[src/rtl/frame_sync_display_buffer.sv]
// Shadow/active display-state bank: the game side fills and commits the shadow,
// and the active outputs are reloaded only on a VGA frame-start pulse.
module frame_sync_display_buffer #(
    parameter int NUM_OBS    = 10,
    parameter int X_W        = 10,
    parameter int Y_W        = 9,
    parameter int MODE_W     = 2,
    parameter int RST_X      = 700,
    parameter int RST_Y      = 500,
    parameter int RST_PLAYER = 240,
    parameter int CNT_W      = 8,
    parameter int IDX_W      = $clog2(NUM_OBS)
) (
    input  logic                     clk,
    input  logic                     rst,
    input  logic                     wr_en,
    input  logic [IDX_W-1:0]         wr_idx,
    input  logic [X_W-1:0]           wr_x_left,
    input  logic [X_W-1:0]           wr_x_right,
    input  logic [Y_W-1:0]           wr_y_up,
    input  logic [Y_W-1:0]           wr_y_down,
    input  logic                     hdr_en,
    input  logic [Y_W-1:0]           wr_player_y,
    input  logic [MODE_W-1:0]        wr_gamemode,
    input  logic                     commit,
    input  logic                     frame_start,
    output logic                     wr_ready,
    output logic                     pending,
    output logic [NUM_OBS*X_W-1:0]   obstacle_x_left,
    output logic [NUM_OBS*X_W-1:0]   obstacle_x_right,
    output logic [NUM_OBS*Y_W-1:0]   obstacle_y_up,
    output logic [NUM_OBS*Y_W-1:0]   obstacle_y_down,
    output logic [Y_W-1:0]           player_y,
    output logic [MODE_W-1:0]        gamemode,
    output logic                     swap_done,
    output logic [CNT_W-1:0]         repeat_cnt,
    output logic [CNT_W-1:0]         overrun_cnt
);

    localparam logic [X_W-1:0]   RST_X_L   = RST_X[X_W-1:0];
    localparam logic [Y_W-1:0]   RST_Y_L   = RST_Y[Y_W-1:0];
    localparam logic [Y_W-1:0]   RST_P_L   = RST_PLAYER[Y_W-1:0];
    localparam logic [IDX_W:0]   NUM_OBS_L = NUM_OBS[IDX_W:0];
    localparam logic [CNT_W-1:0] CNT_MAX   = {CNT_W{1'b1}};

    typedef enum logic {
        OPEN   = 1'b0,
        LOCKED = 1'b1
    } state_t;

    state_t state_q, state_d;

    logic [X_W-1:0]    sh_xl [NUM_OBS];
    logic [X_W-1:0]    sh_xr [NUM_OBS];
    logic [Y_W-1:0]    sh_yu [NUM_OBS];
    logic [Y_W-1:0]    sh_yd [NUM_OBS];
    logic [Y_W-1:0]    sh_py;
    logic [MODE_W-1:0] sh_gm;

    logic idx_ok;
    logic wr_hit;
    logic hdr_hit;
    logic do_swap;
    logic do_repeat;
    logic do_overrun;

    assign idx_ok   = ({1'b0, wr_idx} < NUM_OBS_L);
    assign pending  = (state_q == LOCKED);
    assign wr_ready = (state_q == OPEN);

    always_comb begin
        state_d    = state_q;
        wr_hit     = 1'b0;
        hdr_hit    = 1'b0;
        do_swap    = 1'b0;
        do_repeat  = 1'b0;
        do_overrun = 1'b0;
        unique case (state_q)
            OPEN: begin
                wr_hit    = wr_en && idx_ok;
                hdr_hit   = hdr_en;
                do_repeat = frame_start;
                if (commit) state_d = LOCKED;
            end
            LOCKED: begin
                // a write and a commit in one cycle count as one overrun
                do_overrun = wr_en || hdr_en || commit;
                if (frame_start) begin
                    do_swap = 1'b1;
                    state_d = OPEN;
                end
            end
            default: state_d = OPEN;
        endcase
    end

    always_ff @(posedge clk) begin
        if (rst) state_q <= OPEN;
        else     state_q <= state_d;
    end

    always_ff @(posedge clk) begin
        if (rst) begin
            for (int i = 0; i < NUM_OBS; i++) begin
                sh_xl[i] <= RST_X_L;
                sh_xr[i] <= RST_X_L;
                sh_yu[i] <= RST_Y_L;
                sh_yd[i] <= RST_Y_L;
            end
            sh_py <= RST_P_L;
            sh_gm <= '0;
        end else begin
            if (wr_hit) begin
                sh_xl[wr_idx] <= wr_x_left;
                sh_xr[wr_idx] <= wr_x_right;
                sh_yu[wr_idx] <= wr_y_up;
                sh_yd[wr_idx] <= wr_y_down;
            end
            if (hdr_hit) begin
                sh_py <= wr_player_y;
                sh_gm <= wr_gamemode;
            end
        end
    end

    always_ff @(posedge clk) begin
        if (rst) begin
            for (int i = 0; i < NUM_OBS; i++) begin
                obstacle_x_left[i*X_W +: X_W]  <= RST_X_L;
                obstacle_x_right[i*X_W +: X_W] <= RST_X_L;
                obstacle_y_up[i*Y_W +: Y_W]    <= RST_Y_L;
                obstacle_y_down[i*Y_W +: Y_W]  <= RST_Y_L;
            end
            player_y  <= RST_P_L;
            gamemode  <= '0;
            swap_done <= 1'b0;
        end else begin
            swap_done <= do_swap;
            if (do_swap) begin
                for (int i = 0; i < NUM_OBS; i++) begin
                    obstacle_x_left[i*X_W +: X_W]  <= sh_xl[i];
                    obstacle_x_right[i*X_W +: X_W] <= sh_xr[i];
                    obstacle_y_up[i*Y_W +: Y_W]    <= sh_yu[i];
                    obstacle_y_down[i*Y_W +: Y_W]  <= sh_yd[i];
                end
                player_y <= sh_py;
                gamemode <= sh_gm;
            end
        end
    end

    always_ff @(posedge clk) begin
        if (rst) begin
            repeat_cnt  <= '0;
            overrun_cnt <= '0;
        end else begin
            if (do_repeat && repeat_cnt != CNT_MAX)
                repeat_cnt <= repeat_cnt + 1'b1;
            if (do_overrun && overrun_cnt != CNT_MAX)
                overrun_cnt <= overrun_cnt + 1'b1;
        end
    end

endmodule

[config.mk]
export PLATFORM = asap7
export DESIGN_NAME = frame_sync_display_buffer
export DESIGN_NICKNAME = d
export VERILOG_FILES = /design/src/rtl/frame_sync_display_buffer.sv
export SDC_FILE = /design/constraint.sdc
export NUM_CORES = 1
export LEC_CHECK = 0
export ABC_AREA = 1
export BUFFER_PORTS_ARGS = -buffer_cell BUFx2_ASAP7_75t_R
export CAP_MARGIN = 20
export CORE_UTILIZATION = 44
export CORNER = TC
export CTS_BUF_LIST = BUFx2_ASAP7_75t_R BUFx4_ASAP7_75t_R BUFx8_ASAP7_75t_R
export DETAILED_ROUTE_END_ITERATION = 8
export GPL_TIMING_DRIVEN = 0
export HOLD_SLACK_MARGIN = 8.0
export PLACE_DENSITY_LB_ADDON = 0.2
export SYNTH_ARGS = -nofsm -noshare
export SYNTH_HDL_FRONTEND = slang
export SYNTH_SLANG_ARGS = --single-unit
[constraint.sdc]
# times in ps, capacitances in fF
create_clock -name clk -period 460 [get_ports clk]
set_clock_uncertainty 15 [all_clocks]
set_input_delay 92 -clock clk [delete_from_list [all_inputs] [get_ports clk]]
set_output_delay 92 -clock clk [all_outputs]
set_load 3 [all_outputs]
==> results of run 1 <==
==> power by group through the flow <==
| stage | logic (mW) | clock network [mW] | registers [mW] |
|---|---|---|---|
| after floorplan | 0.176 | 0 | 2.17 |
| after global placement | 0.238 | 0 | 2.17 |
| after detailed placement | 0.238 | 0 | 2.17 |
| after CTS | 0.241 | 1.71 | 2.11 |
| after global routing | 0.250 | 1.77 | 2.10 |
| final | 0.240 | 1.69 | 2.11 |
==> worst min-delay path: stages <==
cell    delay, ps
BUFx2          15
AO21x1         19
AO21x1         17
==> cell type report <==
type,count,area (um^2),area share (%)
well taps,291,8.49,1.67
multi-input cells,1280,161,31.9
flip-flops and latches,800,233,46.0
clock buffers,157,23.5,4.63
inverters,630,28.6,5.64
repair buffers,488,35.6,7.02
clock inverters,13,0.919,0.181
plain buffers,189,15.2,3.00
==> logic make-up (layout without fill, tap and decap cells) <==
kind of cell | count (synthesis) | count (layout) | share of synthesized area (%)
AOI/OAI and AO/OA | 867 | 867 | 25.5
xor gates and xnor gates | 8 | 8 | 0.293
buffers and inverters | 819 | 1477 | 9.98
DFF | 800 | 800 | 53.2
and+or+nand+nor | 405 | 405 | 11.0
==> state kept, by name (all words and copies together), names as in the netlist, 8 cells and up <==
name	cells
sh_xl	100
sh_py	9
obstacle_y_down	90
obstacle_y_up	90
obstacle_x_right	100
player_y	9
obstacle_x_left	100
sh_xr	100
sh_yd	90
overrun_cnt	8
sh_yu	90
repeat_cnt	8
==> cells in the mapped netlist <==
cell type | count | share of area [%]
BUFx4f | 3 | 0.080
INVx3 | 10 | 0.17
NOR2x1 | 29 | 0.58
AND3x1 | 3 | 0.060
OR4x1 | 3 | 0.070
NAND2x1 | 168 | 3.4
OA21x2 | 19 | 0.44
AOI211x1 | 1 | 0.040
INVx1 | 597 | 6.0
AO21x1 | 13 | 0.26
BUFx5 | 3 | 0.080
AND2x2 | 21 | 0.42
INVx4 | 14 | 0.28
OR2x2 | 1 | 0.020
NOR2x2 | 26 | 0.86
AOI22x1 | 316 | 11
AO22x1 | 147 | 4.4
BUFx4 | 7 | 0.16
BUFx3 | 20 | 0.40
BUFx2 | 147 | 2.4
NAND2x2 | 2 | 0.066
NOR3x1 | 147 | 5.4
NAND3x2 | 1 | 0.066
BUFx6f | 9 | 0.30
XOR2x2 | 8 | 0.29
INVx2 | 9 | 0.12
NAND3x1 | 4 | 0.15
DFFHQNx1 | 800 | 53
AOI21x1 | 163 | 4.3
OAI21x1 | 208 | 5.5
==> cell usage in the layout, fill, tap and decap left out, drive strengths merged <==
cell type,instances
AND2,21
AND3,3
AO21,13
AO22,147
AOI21,163
AOI211,1
AOI22,316
BUF,834
DFFHQN,800
INV,643
NAND2,170
NAND3,5
NOR2,55
NOR3,147
OA21,19
OAI21,208
OR2,1
OR4,3
XOR2,8
==> how the worst max path moves through the flow <==
stage | start | end | slack (ps) | cells past startpoint
2_1_floorplan | wr_idx[2] | sh_yd[7][2] | 105 | 11
3_3_place_gp | rst | sh_yd[0][0] | 9 | 10
3_5_place_dp | rst | sh_yd[0][3] | 8 | 10
4_1_cts | pending | sh_yd[0][1] | 59 | 8
5_1_grt | pending | sh_yd[0][1] | 49 | 8
6_report | pending | sh_yd[0][1] | 57 | 8
==> routing by layer <==
metal	routed length, um	vias to the layer above	part of all wire (%)
M1	-	10600	-
M2	4540	15500	40
M3	5360	1435	47
M4	1070	408	9.4
M5	434	0	3.8
M6	0	0	0
M7	0	-	0
==> flow_metrics.py, run 1 <==
metrics = {
    "placed_design": {
        "placedCellCount": 3657,
        "place.gp.congestion": 0.580,
        "post-place-ws_ps": 8.33,
        "port_buffers": 467,
        "placedInstanceArea_um2": 481,
        "hpwl_mm": 8.61,
    },
    "grt": {
        "overflow": 0,
        "grt_use_total_pct": 11.9,
        "grtUsagem2_pct": 27.9,
        "grt_max_degree": 13,
        "grt_pass1_vias": 25100,
        "grt_pass1_wl_mm": 16.1,
        "m4_usage_pct": 4.15,
        "m3_usage_pct": 23.5,
        "busiest_layer": "M2",
    },
    "cells_and_area": {
        "drive_gt1_share_pct": 26.9,
        "final_cells": 3848,
        "nFillCells": 5093,
        "fin_util_pct": 51.3,
        "nNetsFinal": 3542,
        "final_area_um2": 507,
        "diodes": 0,
        "syn_to_final_growth_pct": 15.6,
    },
    "power_and_ir_drop": {
        "switching_share_pct": 23.1,
        "vdd_ir_drop_max_mv": 3.49,
        "total_power_mw": 4.04,
        "sequentialPowerShare_pct": 52.1,
        "leakage_nw": 460,
        "combPwrFrac_pct": 5.9,
        "cell_internal_pwr_mw": 3.11,
        "power_density_nw_per_um2": 7970,
        "clock_power_share_pct": 41.9,
        "power_switching_uw": 934,
    },
    "clock_tree": {
        "htree_levels": 3,
        "cts_tree": "built",
        "cts-buffers-inserted": 94,
        "clock-sinks": 800,
        "post_cts_resized": 0,
        "cts_setup_buffers": 0,
        "clk_pin_slew_ps": 17,
        "cts_max_path_buffers": 3,
        "cts-root-buf": "BUFx8",
        "holdBufCountCts": 21,
        "insertion_delay_ps": 97,
    },
    "setup_path": {
        "reg2regPathDepth": 8,
        "crit_family": "simple AND/OR/NAND/NOR gates",
        "path_buf_inv": 3,
        "r2r_slack_ps": 57,
        "crit_path_start_kind": "flip-flop",
        "cp_slowest_cell": "DFFHQNx1",
        "arrival_ps": 469,
        "crit_path_max_fanout": 10,
        "r2r_end": "sh_yd[0][1]",
        "critPathKind": "flip-flop to flip-flop",
        "end_kind": "flip-flop",
        "cp_cell_sequence": "NAND3x2 -> NOR2x2 -> NAND2x2 -> INVx2 -> AOI21x1 -> INVx3 -> BUFx3 -> OAI21x1",
        "slowest_delay_ps": 77,
        "rr_startpoint": "pending",
        "cp_data_required_time_ps": 526,
    },
    "outcome": {
        "outcome": "finished clean",
    },
    "min_path": {
        "hold_class": "input pin to flip-flop",
        "hold_path_end": "sh_py[5]",
        "min_path_cells": 3,
        "min-delay-start": "wr_player_y[5]",
    },
    "timing": {
        "rsz0062_at_grt": "false",
        "hold_ws_ps": 17.3,
        "worstMarginPinSlew_ps": 125,
        "hold_viol": 0,
        "fin_crit_sh_pct": 87.6,
        "setup-tns-final_ps": 0,
        "worst_slack_ps": 56.9,
        "maxSlewHeadroom_pct": 60.8,
        "setup_viol": 0,
        "fin_crit_ps": 403,
        "fmax_ghz": 2.48,
        "drv_slew": 0,
    },
    "route": {
        "drt-vias-per-instance": 7.26,
        "drt_iter0_markers": 458,
        "first_pass_iters": 4,
        "vias": 27900,
        "drc_errors": 0,
        "ant_nets": 0,
        "wl_per_cell_um": 2.96,
        "routed_wl_mm": 11.4,
    },
    "synthesis": {
        "yosysUniqueCellTypes": 30,
        "yosys_warnings": 1,
        "synth.cell_area_um2": 439,
        "synth.avg_cell_area_um2": 0.151,
        "synth-seq-cells": 800,
        "syn-num-nets": 2958,
        "ys_seq_area_share_pct": 53.2,
        "synth_cells": 2899,
    },
    "die": {
        "ios": 469,
        "num_rows": 116,
        "die_w_um": 33.6,
        "initial_core_util_pct": 44.4,
        "die-area_um2": 1130,
        "die_y_um": 33.6,
        "design.core.area_um2": 988,
    },
    "job": {
        "drv_cap": 0,
    },
}
No activity file was read; power rests on OpenSTA's default activity.
==> run 2, diff against run 1 <==
ABC_AREA = unset   (was 1)
==> flow_metrics.py, run 2 <==
metrics = {
    "route": {
        "vias": 31000,
        "first_pass_iters": 6,
        "ant_nets": 0,
        "drt_iter0_markers": 578,
        "routed_wl_mm": 12.5,
        "drc_errors": 0,
        "drt-vias-per-instance": 7.81,
        "wl_per_cell_um": 3.15,
    },
    "timing": {
        "fin_crit_ps": 360,
        "fmax_ghz": 2.78,
        "rsz0062_at_grt": "false",
        "setup-tns-final_ps": 0,
        "maxSlewHeadroom_pct": 71.7,
        "hold_ws_ps": 19.7,
        "drv_slew": 0,
        "hold_viol": 0,
        "fin_crit_sh_pct": 78.3,
        "worstMarginPinSlew_ps": 90.5,
        "setup_viol": 0,
    },
    "die": {
        "initial_core_util_pct": 44.5,
        "die_w_um": 33.6,
        "design.core.area_um2": 989,
        "num_rows": 116,
        "ios": 469,
        "die-area_um2": 1130,
        "die_y_um": 33.6,
    },
    "placed_design": {
        "port_buffers": 466,
        "hpwl_mm": 9.30,
        "place.gp.congestion": 0.599,
    },
    "synthesis": {
        "synth-seq-cells": 800,
        "syn-num-nets": 3100,
        "yosys.area.top_type_share_pct": 52.9,
        "synth.avg_cell_area_um2": 0.145,
        "synth_cells": 3041,
        "async_flop_share_pct": 0,
        "synthTopCellsByCount": "DFFHQNx1, INVx1, OA21x2",
        "synth_area_leaders": "DFFHQNx1, AOI22x1, OA21x2",
        "yosys_warnings": 1,
        "yosysUniqueCellTypes": 33,
        "yosysMostFrequentCell": "DFFHQNx1",
        "synth.cell_area_um2": 441,
        "ys_seq_area_share_pct": 52.9,
        "yosysTopAreaCell": "DFFHQNx1",
        "ys.flop_type": "DFFHQNx1",
    },
    "cells_and_area": {
        "layout.cells.most_common": "DFFHQNx1",
        "drive_gt1_share_pct": 34.8,
        "diodes": 0,
        "final_cell_mix": "DFFHQNx1, BUFx2, INVx1, OA21x2, OR3x1",
        "nNetsFinal": 3670,
        "syn_to_final_growth_pct": 15.3,
    },
    "setup_path": {
        "r2r_slack_ps": 125,
        "critPathLaunch": "pending",
        "cp_cell_sequence": "BUFx6f -> INVx1 -> BUFx2",
        "critPathCapture": "pending",
        "end_kind": "primary output",
        "arrival_ps": 253,
        "cp_slowest_cell": "DFFHQNx1",
        "critPathKind": "flip-flop to primary output",
        "r2r_end": "obstacle_y_up[60]",
        "cp_data_required_time_ps": 353,
        "crit_path_max_fanout": 10,
        "rr_startpoint": "pending",
        "reg2regPathDepth": 7,
        "crit_path_start_kind": "flip-flop",
        "slowest_delay_ps": 66,
    },
    "grt": {
        "overflow": 0,
        "grt_max_degree": 13,
        "grt_use_total_pct": 12.8,
        "grt_pass1_wl_mm": 17.6,
        "grt_pass1_vias": 27000,
    },
    "power_and_ir_drop": {
        "leakage_nw": 499,
        "vdd_ir_drop_max_mv": 3.40,
        "total_power_mw": 4.03,
        "power_density_nw_per_um2": 7930,
    },
    "clock_tree": {
        "clock-sinks": 800,
        "cts-root-buf": "BUFx8",
        "post_cts_resized": 0,
        "clk_pin_slew_ps": 17,
        "cts_max_path_buffers": 3,
        "cts_setup_buffers": 0,
        "htree_levels": 3,
        "insertion_delay_ps": 98,
        "cts_tree": "built",
        "cts-buffers-inserted": 94,
    },
    "min_path": {
        "hold_class": "input pin to flip-flop",
    },
    "outcome": {
        "outcome": "finished clean",
    },
    "job": {
        "drv_cap": 0,
    },
}
[run 2: stage by stage]
step	cell area (um^2)	util (%)	worst slack, ps	cells
4_1_cts	508	51.3	91.3	3970
3_3_place_gp	483	48.8	97.6	3798
2_1_floorplan	441	-	154	3041
6_report	508	51.3	100	3970
5_1_grt	508	51.3	86.3	3970
3_5_place_dp	483	48.8	97.4	3798
[run 2: what timing repair did]
action	CTS	global route
hold endpoints to repair	8	0
setup endpoints to repair	0	0
hold buffers	8	0
[run 2: layout make-up]
class,count,area [um^2]
Buffer,267,23.0
Tap cell,291,8.49
Inverter,527,23.1
Timing Repair Buffer,474,34.6
Multi-Input combinational cell,1447,161
Clock buffer,153,23.5
Clock inverter,11,0.729
Sequential cell,800,233
Fill cell,5134,482
[run 2: metal layers]
layer  vias to the layer above  routed length [um]  share of wire [%]  global-route usage, %
M7                           -                   0                  0                      0
M6                           0                   0                  0                      0
M5                           2                 487                3.9                   3.33
M4                         471                1210                9.7                   3.98
M3                        1983                5790                 46                   24.7
M2                       17300                5020                 40                   30.9
M1                       11300                   -                  -                      -
[run 2: worst max-delay path: cells and delay by family, from the launching register on]
family / cells / cell delay, ps
buffers and inverters: 3 / 87
DFF: 1 / 66
[run 2: worst min-delay path by stage]
stage,end,depth (start not counted),slack [ps],from
CTS,sh_yu[0][3],3,13,wr_y_up[3]
finish,sh_yu[0][3],3,20,wr_y_up[3]
global route,sh_py[4],3,15,wr_player_y[4]
detailed placement,obstacle_x_left[6],1,36,sh_xl[0][6]
global placement,obstacle_x_right[78],1,36,sh_xr[7][8]
floorplan,obstacle_x_left[0],1,35,sh_xl[0][0]
[run 2: power by group]
group          switching [mW]  internal, mW  total, mW  leakage [nW]
combinational           0.167        0.0678      0.235           295
sequential             0.0160          2.09       2.10           172
clock                   0.733         0.959       1.69          31.8
total                   0.916          3.11       4.03           499
[run 2: cell families after synthesis]
group,after synthesis,share of synthesized area [%]
and+or+nand+nor,566,11.5
AOI/OAI and AO/OA,881,25.1
DFF,800,52.9
buffers and inverters,794,10.5
